## config.mk

```make
export PLATFORM = ihp-sg13g2
export DESIGN_NAME = fifo_wptr_ctrl
export DESIGN_NICKNAME = d
export VERILOG_FILES = /design/src/rtl/async_fifo_pkg.sv /design/src/rtl/sync_2ff.sv /design/src/rtl/fifo_wptr_ctrl.sv
export SDC_FILE = /design/constraint.sdc
export NUM_CORES = 1
export LEC_CHECK = 0
export BUFFER_PORTS_ARGS = -buffer_cell sg13g2_buf_2
export CAP_MARGIN = 20
export CELL_PAD_IN_SITES_DETAIL_PLACEMENT = 1
export CELL_PAD_IN_SITES_GLOBAL_PLACEMENT = 1
export CORE_AREA = 18 18 81 84
export CTS_CLUSTER_DIAMETER = 50
export DETAILED_ROUTE_END_ITERATION = 10
export DIE_AREA = 0 0 99 102
export GPL_ROUTABILITY_DRIVEN = 0
export PLACE_DENSITY_LB_ADDON = 0.1
export REMOVE_ABC_BUFFERS = 1
export SLEW_MARGIN = 20
export SYNTH_ARGS = -nofsm -noshare
export SYNTH_HDL_FRONTEND = slang
export SYNTH_SLANG_ARGS = --single-unit
```

## constraint.sdc

```tcl
create_clock -name CLK_i -period 1.95 [get_ports CLK_i]
set_input_delay 0.0975 -clock CLK_i [delete_from_list [all_inputs] [get_ports CLK_i]]
set_output_delay 0.0975 -clock CLK_i [all_outputs]
set_load 0.01 [all_outputs]
```

## src/rtl/async_fifo_pkg.sv

```systemverilog
// Shared definitions for the asynchronous FIFO pointer controllers.
// Holds the default address width, the pointer width and the Gray conversion helpers.
package async_fifo_pkg;

   localparam int ADDR_W_DEFAULT = 4;
   localparam int PTR_W_DEFAULT  = ADDR_W_DEFAULT + 1;

   // The conversions work on a wide container. Callers zero-extend into it
   // and truncate the result, so one function serves every pointer width.
   localparam int FN_W = 32;
   typedef logic [FN_W-1:0] ptr_fn_t;

   function automatic ptr_fn_t bin2gray(input ptr_fn_t b);
      return b ^ (b >> 1);
   endfunction

   // Prefix XOR from the MSB down. Zero upper bits leave the low bits unchanged.
   function automatic ptr_fn_t gray2bin(input ptr_fn_t g);
      ptr_fn_t b;
      b[FN_W-1] = g[FN_W-1];
      for (int i = FN_W - 2; i >= 0; i--) begin
         b[i] = b[i+1] ^ g[i];
      end
      return b;
   endfunction

endpackage

```

## src/rtl/sync_2ff.sv

```systemverilog
// Parameterized-width two-flop synchronizer with asynchronous active-high reset.
// The read-side pointer controller reuses this module.
module sync_2ff #(
   parameter int WIDTH = 1
) (
   input  logic             CLK_i,
   input  logic             RST_i,
   input  logic [WIDTH-1:0] D_i,
   output logic [WIDTH-1:0] Q_o
);

   logic [WIDTH-1:0] rq1_q;
   logic [WIDTH-1:0] rq2_q;

   always_ff @(posedge CLK_i or posedge RST_i) begin
      if (RST_i) begin
         rq1_q <= '0;
         rq2_q <= '0;
      end else begin
         rq1_q <= D_i;
         rq2_q <= rq1_q;
      end
   end

   assign Q_o = rq2_q;

endmodule

```

## src/rtl/fifo_wptr_ctrl.sv

```systemverilog
// Write-side pointer controller for the asynchronous FIFO: binary/Gray write pointer,
// read-pointer synchronizer and a registered full flag. Optional almost-full: WPTR_ALMOST_FULL_EN.
module fifo_wptr_ctrl
   import async_fifo_pkg::*;
#(
   parameter int ADDR_W = ADDR_W_DEFAULT
`ifdef WPTR_ALMOST_FULL_EN
   ,
   parameter int AF_MARGIN = 2
`endif
) (
   input  logic              CLK_i,
   input  logic              RST_i,
   input  logic              WINC_i,
   input  logic [ADDR_W:0]   RGRAY_i,
   output logic              WEN_o,
   output logic [ADDR_W-1:0] WADDR_o,
   output logic [ADDR_W:0]   WGRAY_o,
   output logic              WFULL_o
`ifdef WPTR_ALMOST_FULL_EN
   ,
   output logic              AFULL_o
`endif
);

   localparam int PW = ADDR_W + 1;

   logic [PW-1:0] wbin_q;
   logic [PW-1:0] wbin_d;
   logic [PW-1:0] wgray_q;
   logic [PW-1:0] wgray_d;
   logic [PW-1:0] rq2;
   logic [PW-1:0] full_cmp;
   logic          wfull_q;
   logic          wfull_d;

   // RGRAY_i is asynchronous; only the synchronized copy is ever used.
   sync_2ff #(
      .WIDTH (PW)
   ) u_rsync (
      .CLK_i (CLK_i),
      .RST_i (RST_i),
      .D_i   (RGRAY_i),
      .Q_o   (rq2)
   );

   // Write handshake: WINC_i is a request, WEN_o the same-cycle acceptance;
   // a request is accepted unless full, and a refused request is simply dropped.
   assign WEN_o = WINC_i & ~wfull_q;

   always_comb begin
      wbin_d   = wbin_q + {{ADDR_W{1'b0}}, WEN_o};
      wgray_d  = PW'(bin2gray(ptr_fn_t'(wbin_d)));
      full_cmp = {~rq2[PW-1:PW-2], rq2[PW-3:0]};
      wfull_d  = (wgray_d == full_cmp);
   end

   always_ff @(posedge CLK_i or posedge RST_i) begin
      if (RST_i) begin
         wbin_q  <= '0;
         wgray_q <= '0;
         wfull_q <= 1'b0;
      end else begin
         wbin_q  <= wbin_d;
         wgray_q <= wgray_d;
         wfull_q <= wfull_d;
      end
   end

   assign WADDR_o = wbin_q[ADDR_W-1:0];
   assign WGRAY_o = wgray_q;
   assign WFULL_o = wfull_q;

`ifdef WPTR_ALMOST_FULL_EN
   localparam logic [PW-1:0] AF_THRESH = PW'((1 << ADDR_W) - AF_MARGIN);

   logic [PW-1:0] rbin;
   logic [PW-1:0] level;
   logic          afull_q;
   logic          afull_d;

   // Level uses the post-write pointer so almost-full lines up with full.
   always_comb begin
      rbin    = PW'(gray2bin(ptr_fn_t'(rq2)));
      level   = wbin_d - rbin;
      afull_d = (level >= AF_THRESH);
   end

   always_ff @(posedge CLK_i or posedge RST_i) begin
      if (RST_i) begin
         afull_q <= 1'b0;
      end else begin
         afull_q <= afull_d;
      end
   end

   assign AFULL_o = afull_q;
`endif

endmodule

```

==> impl_results.md, run 1 <==
* Total placed instance area at approximately 1600 um^2
* Sum Neg Setup Slack at 0 ns
* Ratio of final minimum period to clock period at 0.557
* Status: finished clean
* Worst ir drop on vdd at between 1 and 1.5 mV
* Pin count of the biggest net entering global routing at 9
* Detailed-route wire length per cell at between 20 and 25 um
* Floorplan die width at between 90 and 100 um
* Top cell family by delay on the critical path: simple AND/OR/NAND/NOR gates
* Clock tree root buffer cell: buf_2
* Std-Cell Rows at 17
* Boundary pin count at 19
* Cells on Worst Hold Path at 4
* Slew at the pin closest to its max-slew limit at 0.234 ns
* Maximum level of the CTS H-tree at 2
* Setup repair after global routing missed its margin: false
* Leakage component of the power at 144 nW
* Vias after detailed routing at 509
* Count of routing violations after the opening detailed-route iteration at 30
* Crit path buf inv count at 0
* Most frequent cells in the layout: buf_2, dfrbpq_1, xnor2_1
* WHS Endpoint: wbin_q[1]$_DFF_PP0_
* Gr ovfl total at 0
* Number of cells produced by synthesis at between 60 and 70
* Critical path start-end classification: register to register
* Final count of hold timing violations at 0
* Power density over the cells at ~700 nW/um^2
* Max-slew headroom at the worst pin at 0.907
* Most common library cell in the layout ignoring fill and taps: buf_2
* Post-Layout Inst Area at 1740 um^2
* End of the worst register-to-register path: WFULL_o$_DFF_PP0_
* Critical-path maximum fanout at 5
* Required time of the critical path at roughly 2.0 ns
* Buffers added on ports at 18
* Setup violations, final at 0
* Initial antenna violation count at 0
* R2R depth at 5
* Multi-input gate area at between 400 and 500 um^2
* Detailed-router iteration count before antenna repair at 6
* Time the worst path needs with I/O delays and setup at between 1 and 1.5 ns
* Pins Over Slew Limit at 0
* Vert. Die Dim at a little over 100 um
* Count of placed standard cells including taps at between 80 and 90
* Via-per-instance ratio at 5.47
* Area taken by flip-flops and latches at roughly 980 um^2
* Vias in the first global route at ~570
* Hold WS at 0.139 ns
* # fillers at between 200 and 300
* Clock Skew at a little over 0.005 ns
* Post_cts resized at 0
* Launch point of the worst reg-to-reg path: wbin_q[1]$_DFF_PP0_
* Critical hold path startpoint: WINC_i
* Post-synthesis sequential element count at 20
* Num tapcells at 0
* Starting Density at 0.360
* First-pass GRT wire length at roughly 3800 um
* Number of nets with antenna violations after detailed routing at 0
* Max-cap violations at 0
* Layout-stage area growth over the synthesis result at 20.6%
* Clk sink count at 20
* Net switching component of the power at slightly above 300 uW
* Relative contribution of combinational cells to total power at 0.271
* Proportion of power drawn by flip-flops and latches at 0.618
* Pre-CTS setup slack at approximately 0.88 ns
* Crit-path cells: and2_1, and3_2, xor2_1, a221oi_1, nor4_1
* CP arrival at 1.15 ns
* Internal power consumption at about 900 uW
* Estimated wirelength of the detail-placed design at about 1700 um
* Layout Nets at roughly 100
* Max-fanout violation count at 0
* Worst-case clock buffer depth at 2
* Flop2flop setup slack at between 0.8 and 0.9 ns
* Buffer count from post-CTS setup fixing at 0
* GR Util All Layers at 0.0378
* Critical path endpoint category: register
* Worst min-delay path category: primary input to register
* Residual DRC at 0
* Number of distinct library cells after synthesis at 22
* Synth warn at 1
* Std-Cell Core Area at between 4000 and 5000 um^2
* Stage delay of the slowest cell on the critical path at approximately 0.23 ns
* Seq/Total Area, Yosys at 0.678
* Fmax at about 900 MHz
* Post-synthesis cell area at between 1000 and 1500 um^2
* CTS buffer count at 5
* Average cell area after synthesis at 22.9 um^2
* Post-CTS clock slew at the launch and capture registers of the worst setup and hold paths at 0.06 ns
* Fraction of final layout cells sized beyond drive strength 1 at 0.290
* Switching fraction of total power at 0.248
* Die Outline Area at 10100 um^2
* Hold-fix buffers at CTS at 5
* Post-route setup slack at around 0.86 ns
* Post-detailed-routing wire length at 2260 um
* Clk Latency, worst-skew pair at approximately 0.19 ns
* TritonCTS clock tree: done
* Slowest CP cell: dfrbpq_1
* Total inserted antenna cells at 0
* Critical path startpoint category: register
* Clock group share of total power at 0.111
* Final std cells w/o fill at 93
-- tightest hold or removal path, cell delays in order --
cell and delay, ns:
buf_2 0.06, nand2b_2 0.05, nor2_1 0.05, xnor2_1 0.05
-- power by group through the flow --
stage / logic (mW) / clock network, mW / registers (mW)
CTS: 0.338 / 0.142 / 0.756
global route: 0.371 / 0.162 / 0.767
detailed placement: 0.332 / 0 / 0.764
finish: 0.330 / 0.135 / 0.753
floorplan: 0.177 / 0 / 0.781
global placement: 0.329 / 0 / 0.759
-- registers in the layout, indices dropped and copies added, names as in the netlist --
name / flops
WGRAY_o: 4
u_rsync.Q_o: 5
WFULL_o: 1
u_rsync.rq1_q: 5
wbin_q: 5
-- metal layers --
metal	GRT usage	routed length, um	share of wire
Metal2	0.104	1360	0.60
Metal4	0	31	0.014
Metal3	0.0520	876	0.39
Metal5	0	0	0
-- through the flow --
| step | util | total power [mW] |
|---|---|---|
| floorplan | - | 0.958 |
| global placement | 0.403 | 1.09 |
| detailed placement | 0.403 | 1.10 |
| CTS | 0.434 | 1.24 |
| global route | 0.434 | 1.30 |
| finish | 0.434 | 1.22 |
-- layout make-up --
class | count | area share
flip-flops and latches | 20 | 0.563
multi-input cells | 38 | 0.243
repair buffers | 26 | 0.153
clock buffers | 5 | 0.0260
inverters | 4 | 0.0156
-- worst max-delay path by stage --
stage	startpoint	slack (ns)	cells after the start	to
2_1_floorplan	WFULL_o$_DFF_PP0_	0.95	6	WFULL_o$_DFF_PP0_
3_3_place_gp	WFULL_o$_DFF_PP0_	0.92	6	WFULL_o$_DFF_PP0_
3_5_place_dp	wbin_q[1]$_DFF_PP0_	0.88	5	WFULL_o$_DFF_PP0_
4_1_cts	wbin_q[1]$_DFF_PP0_	0.86	5	WFULL_o$_DFF_PP0_
5_1_grt	wbin_q[1]$_DFF_PP0_	0.76	5	WFULL_o$_DFF_PP0_
6_report	wbin_q[1]$_DFF_PP0_	0.86	5	WFULL_o$_DFF_PP0_
-- synth_stat cells, drive strengths merged --
library cell / count / area [um^2]
nand4: 1 / 10.9
and2: 1 / 9.07
nor2b: 1 / 9.07
and3: 2 / 25.4
or2: 1 / 10.9
nor4: 1 / 10.9
nor3: 3 / 27.2
inv: 4 / 27.2
buf: 1 / 14.5
xnor2: 7 / 102
nand2: 2 / 14.5
a21o: 1 / 12.7
nor2: 4 / 29.0
nand2b: 1 / 14.5
nand3b: 2 / 25.4
a221oi: 1 / 14.5
a21oi: 4 / 36.3
o21ai: 3 / 27.2
dfrbpq: 20 / 980
xor2: 3 / 43.5
-- logic make-up after synthesis --
logic type,share of synthesized area
AND/OR/NAND/NOR,0.129
flip-flops,0.678
AO/OA/AOI/OAI,0.0628
buffers and inverters,0.0289
XOR/XNOR,0.101
(Power assumes the default switching activity.)
==> inputs of run 2 (changes only) <==
--- a/config.mk
+++ b/config.mk
@@ -5,14 +5,15 @@
 export SDC_FILE = /design/constraint.sdc
 export NUM_CORES = 1
 export LEC_CHECK = 0
+export ABC_AREA = 1
 export BUFFER_PORTS_ARGS = -buffer_cell sg13g2_buf_2
 export CAP_MARGIN = 20
 export CELL_PAD_IN_SITES_DETAIL_PLACEMENT = 1
 export CELL_PAD_IN_SITES_GLOBAL_PLACEMENT = 1
-export CORE_AREA = 18 18 81 84
+export CORE_MARGIN = 18
+export CORE_UTILIZATION = 37
 export CTS_CLUSTER_DIAMETER = 50
 export DETAILED_ROUTE_END_ITERATION = 10
-export DIE_AREA = 0 0 99 102
 export GPL_ROUTABILITY_DRIVEN = 0
 export PLACE_DENSITY_LB_ADDON = 0.1
 export REMOVE_ABC_BUFFERS = 1
==> constraint.sdc (replaced) <==
create_clock -name CLK_i -period 0.89 [get_ports CLK_i]
set_input_delay 0.0445 -clock CLK_i [delete_from_list [all_inputs] [get_ports CLK_i]]
set_output_delay 0.0445 -clock CLK_i [all_outputs]
set_load 0.01 [all_outputs]
==> run 2 against run 1 <==
Effect of this change:
- the flow now finishes with violations (setup timing)
- global-route usage increased by 0.74 points
- clock power increased by 120%
- register-to-register slack got worse by 1.0 ns
- largest cell class unchanged
- largest power group unchanged
==> impl_results.md, run 2 <==
* Switching fraction of total power at 0.278
* TritonCTS clock tree: done
* Synth warn at 1
* Seq/Total Area, Yosys at 0.678
* Final core utilization at 0.534
* Number of nets with antenna violations after detailed routing at 0
* Metal3 Usage GRT at 0.0670
* Pin count of the biggest net entering global routing at 9
* Average cell area after synthesis at 18.8 um^2
* Setup violations, final at 3
* Critical-path maximum fanout at 3
* Post-CTS clock slew at the launch and capture registers of the worst setup and hold paths at about 0.06 ns
* Required time of the critical path at slightly below 1 ns
* Layout-stage area growth over the synthesis result at 38.6%
* Clock tree root buffer cell: buf_2
* Max-cap violations at 0
* Flop2flop setup slack at -0.18 ns
* Cells on Worst Hold Path at 0
* Worst-case clock buffer depth at 2
* Detailed-route wire length per cell at a little over 20 um
* Metal2 layer usage reported by global route at 0.121
* Critical path start-end classification: register to register
* Estimated wirelength of the detail-placed design at between 1500 and 2000 um
* Starting Density at 0.386
* Most utilized layer in the global route result: Metal2
* Leakage component of the power at roughly 110 nW
* Critical hold path startpoint: u_rsync.rq1_q[1]$_DFF_PP0_
* Detailed-router iteration count before antenna repair at 2
* Post-detailed-routing wire length at about 2700 um
* Count of placed standard cells including taps at 117
* Clk Latency, worst-skew pair at approximately 0.20 ns
* Slew at the pin closest to its max-slew limit at 0.235 ns
* Metal3 routed WL at 1050 um
* Residual DRC at 0
* Boundary pin count at 19
* Proportion of power drawn by flip-flops and latches at 0.540
* Global-route Metal4 utilization at 0
* Layout Nets at roughly 140
* Count of routing violations after the opening detailed-route iteration at 62
* Via-per-instance ratio at about 5.0
* Power density over the cells at ~1500 nW/um^2
* Post-route Metal2 wirelength at between 1500 and 2000 um
* Max-slew headroom at the worst pin at 0.906
* Post-route setup slack at -0.177 ns
* Std-Cell Rows at 16
* Num tapcells at 0
* Clock Skew at around 0.0074 ns
* Metal4 routed wirelength at between 15 and 20 um
* CP arrival at 1.15 ns
* Max-fanout violation count at 0
* Violations in the final reports: setup timing
* Critical path startpoint category: register
* Critical path endpoint category: register
* Post-synthesis sequential element count at 20
* Buffers added on ports at 18
* Relative contribution of combinational cells to total power at 0.362
* Pre-CTS setup slack at -0.192 ns
* Most common library cell in the layout ignoring fill and taps: buf_2
* First-pass GRT wire length at ~4500 um
* Status: finished, violations left
* Pins Over Slew Limit at 0
* CTS buffer count at 5
* Gr ovfl total at 0
* Worst min-delay path category: register to register
* Yosys top cell area share at 0.678
* Largest cells by area after synthesis: dfrbpq_1, nand2_1, nand3_1
* GR Util All Layers at 0.0452
* Fraction of final layout cells sized beyond drive strength 1 at 0.311
* Vias after detailed routing at 656
* Std-Cell Core Area at 3740 um^2
* Clk sink count at 20
* Number of distinct library cells after synthesis at 13
* Post-synthesis cell area at ~1400 um^2
* Die Outline Area at 9700 um^2
* Net switching component of the power at 831 uW
* Vert. Die Dim at between 90 and 100 um
* Synth area leader: dfrbpq_1
* Number of cells produced by synthesis at 77
* Initial antenna violation count at 0
* # fillers at approximately 250
* Prevailing post-synth register cell: dfrbpq_1
* R2R depth at 9
* Time the worst path needs with I/O delays and setup at 1.07 ns
* Final count of hold timing violations at 0
* Leading cell types by count after synthesis: dfrbpq_1, nand2_1, nand3_1, inv_1, xnor2_1
* WHS Endpoint: u_rsync.Q_o[1]$_DFF_PP0_
* Clock group share of total power at 0.098
* Final std cells w/o fill at roughly 130
* Internal power consumption at around 2.2 mW
* Launch point of the worst reg-to-reg path: WFULL_o$_DFF_PP0_
* Worst ir drop on vdd at 11.6 mV
* End of the worst register-to-register path: WFULL_o$_DFF_PP0_
* Maximum level of the CTS H-tree at 2
* Ratio of final minimum period to clock period at 1.20
* Total inserted antenna cells at 0
* Fmax at about 940 MHz
* Setup repair after global routing missed its margin: true
* Most frequent cells in the layout: buf_2, buf_1, dfrbpq_1
* Floorplan die width at about 100 um
* Vias in the first global route at 754
==> run 2: cells by family (layout without fill, tap and decap cells) <==
kind of cell,after synthesis,in the layout,share of synthesized area
buffers and inverters,12,67,0.0465
DFF,20,20,0.678
xor gates and xnor gates,4,4,0.0402
and+or+nand+nor,41,41,0.235
==> run 2: what timing repair did <==
item	CTS	global route
setup buffers	2	6
hold buffers	5	0
endpoints found under the hold margin	5	0
pin swaps	6	4
setup endpoints to repair	2	7
resized for setup	5	6
==> run 2: power groups by stage <==
stage	logic, mW	registers (mW)	clock network (mW)
final	1.08	1.61	0.294
after global routing	1.21	1.63	0.348
after CTS	1.00	1.61	0.303
after detailed placement	0.945	1.63	0
after global placement	0.924	1.62	0
after floorplan	0.443	1.66	0
==> run 2: critical path, stage by stage, from the launching register on <==
cell and delay [ns]:
dfrbpq_2 0.21, inv_2 0.03, nand3_1 0.15, nor3_2 0.14, nand3_1 0.13, nand2_1 0.08
nand2_2 0.06, nand2_1 0.04, nand2_1 0.05, nor2_1 0.06
==> run 2: worst max path at each step <==
stage	start	endpoint	slack, ns
6_report	WFULL_o$_DFF_PP0_	WFULL_o$_DFF_PP0_	-0.18
5_1_grt	WFULL_o$_DFF_PP0_	WFULL_o$_DFF_PP0_	-0.30
4_1_cts	WFULL_o$_DFF_PP0_	WFULL_o$_DFF_PP0_	-0.12
3_5_place_dp	wbin_q[0]$_DFF_PP0_	WFULL_o$_DFF_PP0_	-0.19
3_3_place_gp	wbin_q[0]$_DFF_PP0_	WFULL_o$_DFF_PP0_	-0.13
2_1_floorplan	WFULL_o$_DFF_PP0_	WFULL_o$_DFF_PP0_	-0.07
==> run 2: layout make-up <==
| class | count | area, um^2 | share of cell area |
|---|---|---|---|
| Timing Repair Buffer | 50 | 481 | 0.240 |
| Inverter | 12 | 68.9 | 0.0345 |
| Sequential cell | 20 | 983 | 0.491 |
| Clock buffer | 5 | 45.4 | 0.0227 |
| Multi-Input combinational cell | 45 | 423 | 0.211 |
==> run 2: metrics by stage <==
step	TNS, ns	area, um^2	power, mW	hold slack, ns
2_1_floorplan	-0.0713	1440	2.10	0.0767
3_3_place_gp	-0.132	1800	2.54	0.136
3_5_place_dp	-0.192	1800	2.57	0.136
4_1_cts	-0.169	1960	2.92	0.194
5_1_grt	-0.606	2000	3.19	0.202
6_report	-0.262	2000	2.99	0.190
==> run 2: layer usage <==
metal | vias up | share of wire
Metal1 | 370 | -
Metal2 | 281 | 0.61
Metal3 | 5 | 0.39
Metal4 | 0 | 0.0063
Metal5 | - | 0
==> inputs of run 3 (changes only) <==
--- a/config.mk
+++ b/config.mk
@@ -6,14 +6,13 @@
 export NUM_CORES = 1
 export LEC_CHECK = 0
 export ABC_AREA = 1
-export BUFFER_PORTS_ARGS = -buffer_cell sg13g2_buf_2
-export CAP_MARGIN = 20
 export CELL_PAD_IN_SITES_DETAIL_PLACEMENT = 1
 export CELL_PAD_IN_SITES_GLOBAL_PLACEMENT = 1
-export CORE_MARGIN = 18
-export CORE_UTILIZATION = 37
+export CORE_AREA = 18 18 81 84
 export CTS_CLUSTER_DIAMETER = 50
 export DETAILED_ROUTE_END_ITERATION = 10
+export DIE_AREA = 0 0 99 102
+export DONT_BUFFER_PORTS = 1
 export GPL_ROUTABILITY_DRIVEN = 0
 export PLACE_DENSITY_LB_ADDON = 0.1
 export REMOVE_ABC_BUFFERS = 1
==> run 3 against run 2 <==
Effect of this change:
- the run still ends with setup timing unresolved
- wire length fell by 11%
- clock power fell by 3%
- first-iteration DRC count is 66% lower
- cell count is 6.8% lower
- sequential power barely moved
- global-route usage decreased by 0.87 points
- setup slack gained 0.022 ns
- worst hold slack got worse by 0.10 ns
- core utilization shrank 5.8 points
- critical path type unchanged
- critical endpoint unchanged
==> impl_results.md, run 3 (synthesis gave the netlist of run 2 again) <==
* Die Outline Area at ~10000 um^2
* Num tapcells at 0
* Worst min-delay path category: primary input to asynchronous set/reset pin
* Switching fraction of total power at 0.271
* Maximum level of the CTS H-tree at 2
* Vias after detailed routing at 604
* Relative contribution of combinational cells to total power at 0.337
* Metal3 routed WL at around 950 um
* Proportion of power drawn by flip-flops and latches at 0.565
* Vias in the first global route at around 670
* Flop2flop setup slack at -0.15 ns
* Post-detailed-routing wire length at around 2400 um
* Post-route setup slack at -0.154 ns
* CP arrival at approximately 1.1 ns
* Total inserted antenna cells at 0
* TritonCTS clock tree: done
* Critical path endpoint category: register
* Power, Total at slightly below 3 mW
* Pin count of the biggest net entering global routing at 9
* Clk sink count at 20
* Boundary pin count at 19
* GR Util All Layers at 0.0365
* Crit-path cells: nor2_2, nand3_1, buf_4, nand2_2, xnor2_1, xnor2_1, nand2_1, nor2_1
* Slew at the pin closest to its max-slew limit at 0.137 ns
* Layout-stage area growth over the synthesis result at 32.3%
* Final count of hold timing violations at 0
* Max-slew headroom at the worst pin at 0.945
* Required time of the critical path at about 0.96 ns
* Hold WS at between 0.08 and 0.09 ns
* Clock group share of total power at 0.098
* Gr ovfl total at 0
* Pins Over Slew Limit at 0
* Launch point of the worst reg-to-reg path: WFULL_o$_DFF_PP0_
* Crit path buf inv count at 1
* Most common library cell in the layout ignoring fill and taps: buf_1
* Ratio of final minimum period to clock period at 1.17
* Topmost layer with routed signal wires: Metal4
* Metal4 routed wirelength at 20 um
* Top cell family by delay on the critical path: simple AND/OR/NAND/NOR gates
* Post-route Metal2 wirelength at 1420 um
* Post-CTS clock slew at the launch and capture registers of the worst setup and hold paths at approximately 0.060 ns
* Status: finished, violations left
* Detailed-router iteration count before antenna repair at 2
* Fmax at 957 MHz
* Clock tree root buffer cell: buf_2
* Number of nets with antenna violations after detailed routing at 0
* Internal power consumption at around 2.1 mW
* Std-Cell Core Area at roughly 4000 um^2
* Count of routing violations after the opening detailed-route iteration at 21
* Most frequent cells in the layout: buf_1, dfrbpq_1, nand3_1
* Estimated wirelength of the detail-placed design at between 1500 and 2000 um
* Most common cell on crit path: xnor2_1
* First-pass GRT wire length at ~3900 um
* Setup violations, final at 4
* Max-cap violations at 0
* Vert. Die Dim at around 100 um
* Startpoint of the most critical setup path: WFULL_o$_DFF_PP0_
* Slowest CP cell: dfrbpq_2
* Fraction of final layout cells sized beyond drive strength 1 at 0.211
* Clock Skew at around 0.0072 ns
* Clk Latency, worst-skew pair at about 0.19 ns
* Layout Nets at around 130
* Worst ir drop on vdd at 10.9 mV
* Critical path startpoint category: register
* Buffers added on ports at 0
* Critical-path maximum fanout at 4
* Violations in the final reports: setup timing
* CTS buffer count at 5
* Starting Density at 0.360
* Setup repair after global routing missed its margin: true
* Std-Cell Rows at 17
* Max-fanout violation count at 0
* Net switching component of the power at ~790 uW
* Critical path start-end classification: register to register
* Worst-case clock buffer depth at 2
* Residual DRC at 0
* Via-per-instance ratio at 4.91
* Floorplan die width at ~99 um
* Power density over the cells at approximately 1500 nW/um^2
* Leakage component of the power at about 130 nW
* Detailed-route wire length per cell at between 15 and 20 um
* Time the worst path needs with I/O delays and setup at approximately 1.0 ns
* Stage delay of the slowest cell on the critical path at around 0.21 ns
* Sum Neg Setup Slack at -0.228 ns
* Initial antenna violation count at 0
-- run 3: cell count changes in the layout (fill, tap and decap cells not counted), moves of 2 or more --
cell	before	now
buf_2	27	9
nand2_2	6	9
buf_1	21	29
buf_4	0	2
nand2_1	15	12
-- run 3: worst paths after layout --
| check | endpoint | cells past startpoint |
|---|---|---|
| worst max-delay path | WFULL_o$_DFF_PP0_ | 8 |
| worst min-delay path | u_rsync.Q_o[3]$_DFF_PP0_ | 1 |
| worst max register to register | WFULL_o$_DFF_PP0_ | 8 |
| worst min register to register | u_rsync.Q_o[2]$_DFF_PP0_ | 0 |
| max in group asynchronous | wbin_q[3]$_DFF_PP0_ | 2 |
| min in group CLK_i | wbin_q[0]$_DFF_PP0_ | 5 |
-- run 3: per-layer routing --
layer | vias to the layer above | track usage
Metal1 | 351 | -
Metal2 | 249 | 0.0940
Metal3 | 4 | 0.0557
Metal4 | 0 | 0
Metal5 | - | 0
-- run 3: power groups by stage --
| stage | Sequential (mW) | Clock (mW) | Combinational, mW |
|---|---|---|---|
| 3_3_place_gp | 1.66 | 0 | 0.826 |
| 3_5_place_dp | 1.66 | 0 | 0.832 |
| 5_1_grt | 1.67 | 0.330 | 1.11 |
| 4_1_cts | 1.65 | 0.302 | 0.932 |
| 6_report | 1.64 | 0.286 | 0.981 |
| 2_1_floorplan | 1.66 | 0 | 0.443 |
-- run 3: cell type report --
type,instances,area [um^2]
clock buffer,5,45.4
multi-input combinational,45,434
inverter,12,68.9
sequential,20,982
timing repair buffer,41,381
fill,281,2100
-- run 3: what timing repair did --
item,in CTS,in global routing
setup buffers,4,5
setup endpoints to repair,3,7
hold endpoints to repair,5,0
hold buffers,5,0
resized for setup,9,6
pin swaps,9,3
-- run 3: per-stage QoR --
stage | cell area, um^2 | worst slack [ns] | std cells | util
after floorplan | 1440 | -0.0713 | 77 | -
after global placement | 1670 | -0.195 | 107 | 0.417
after detailed placement | 1670 | -0.214 | 107 | 0.417
after CTS | 1860 | -0.155 | 121 | 0.464
after global routing | 1910 | -0.243 | 123 | 0.476
final | 1910 | -0.154 | 123 | 0.476
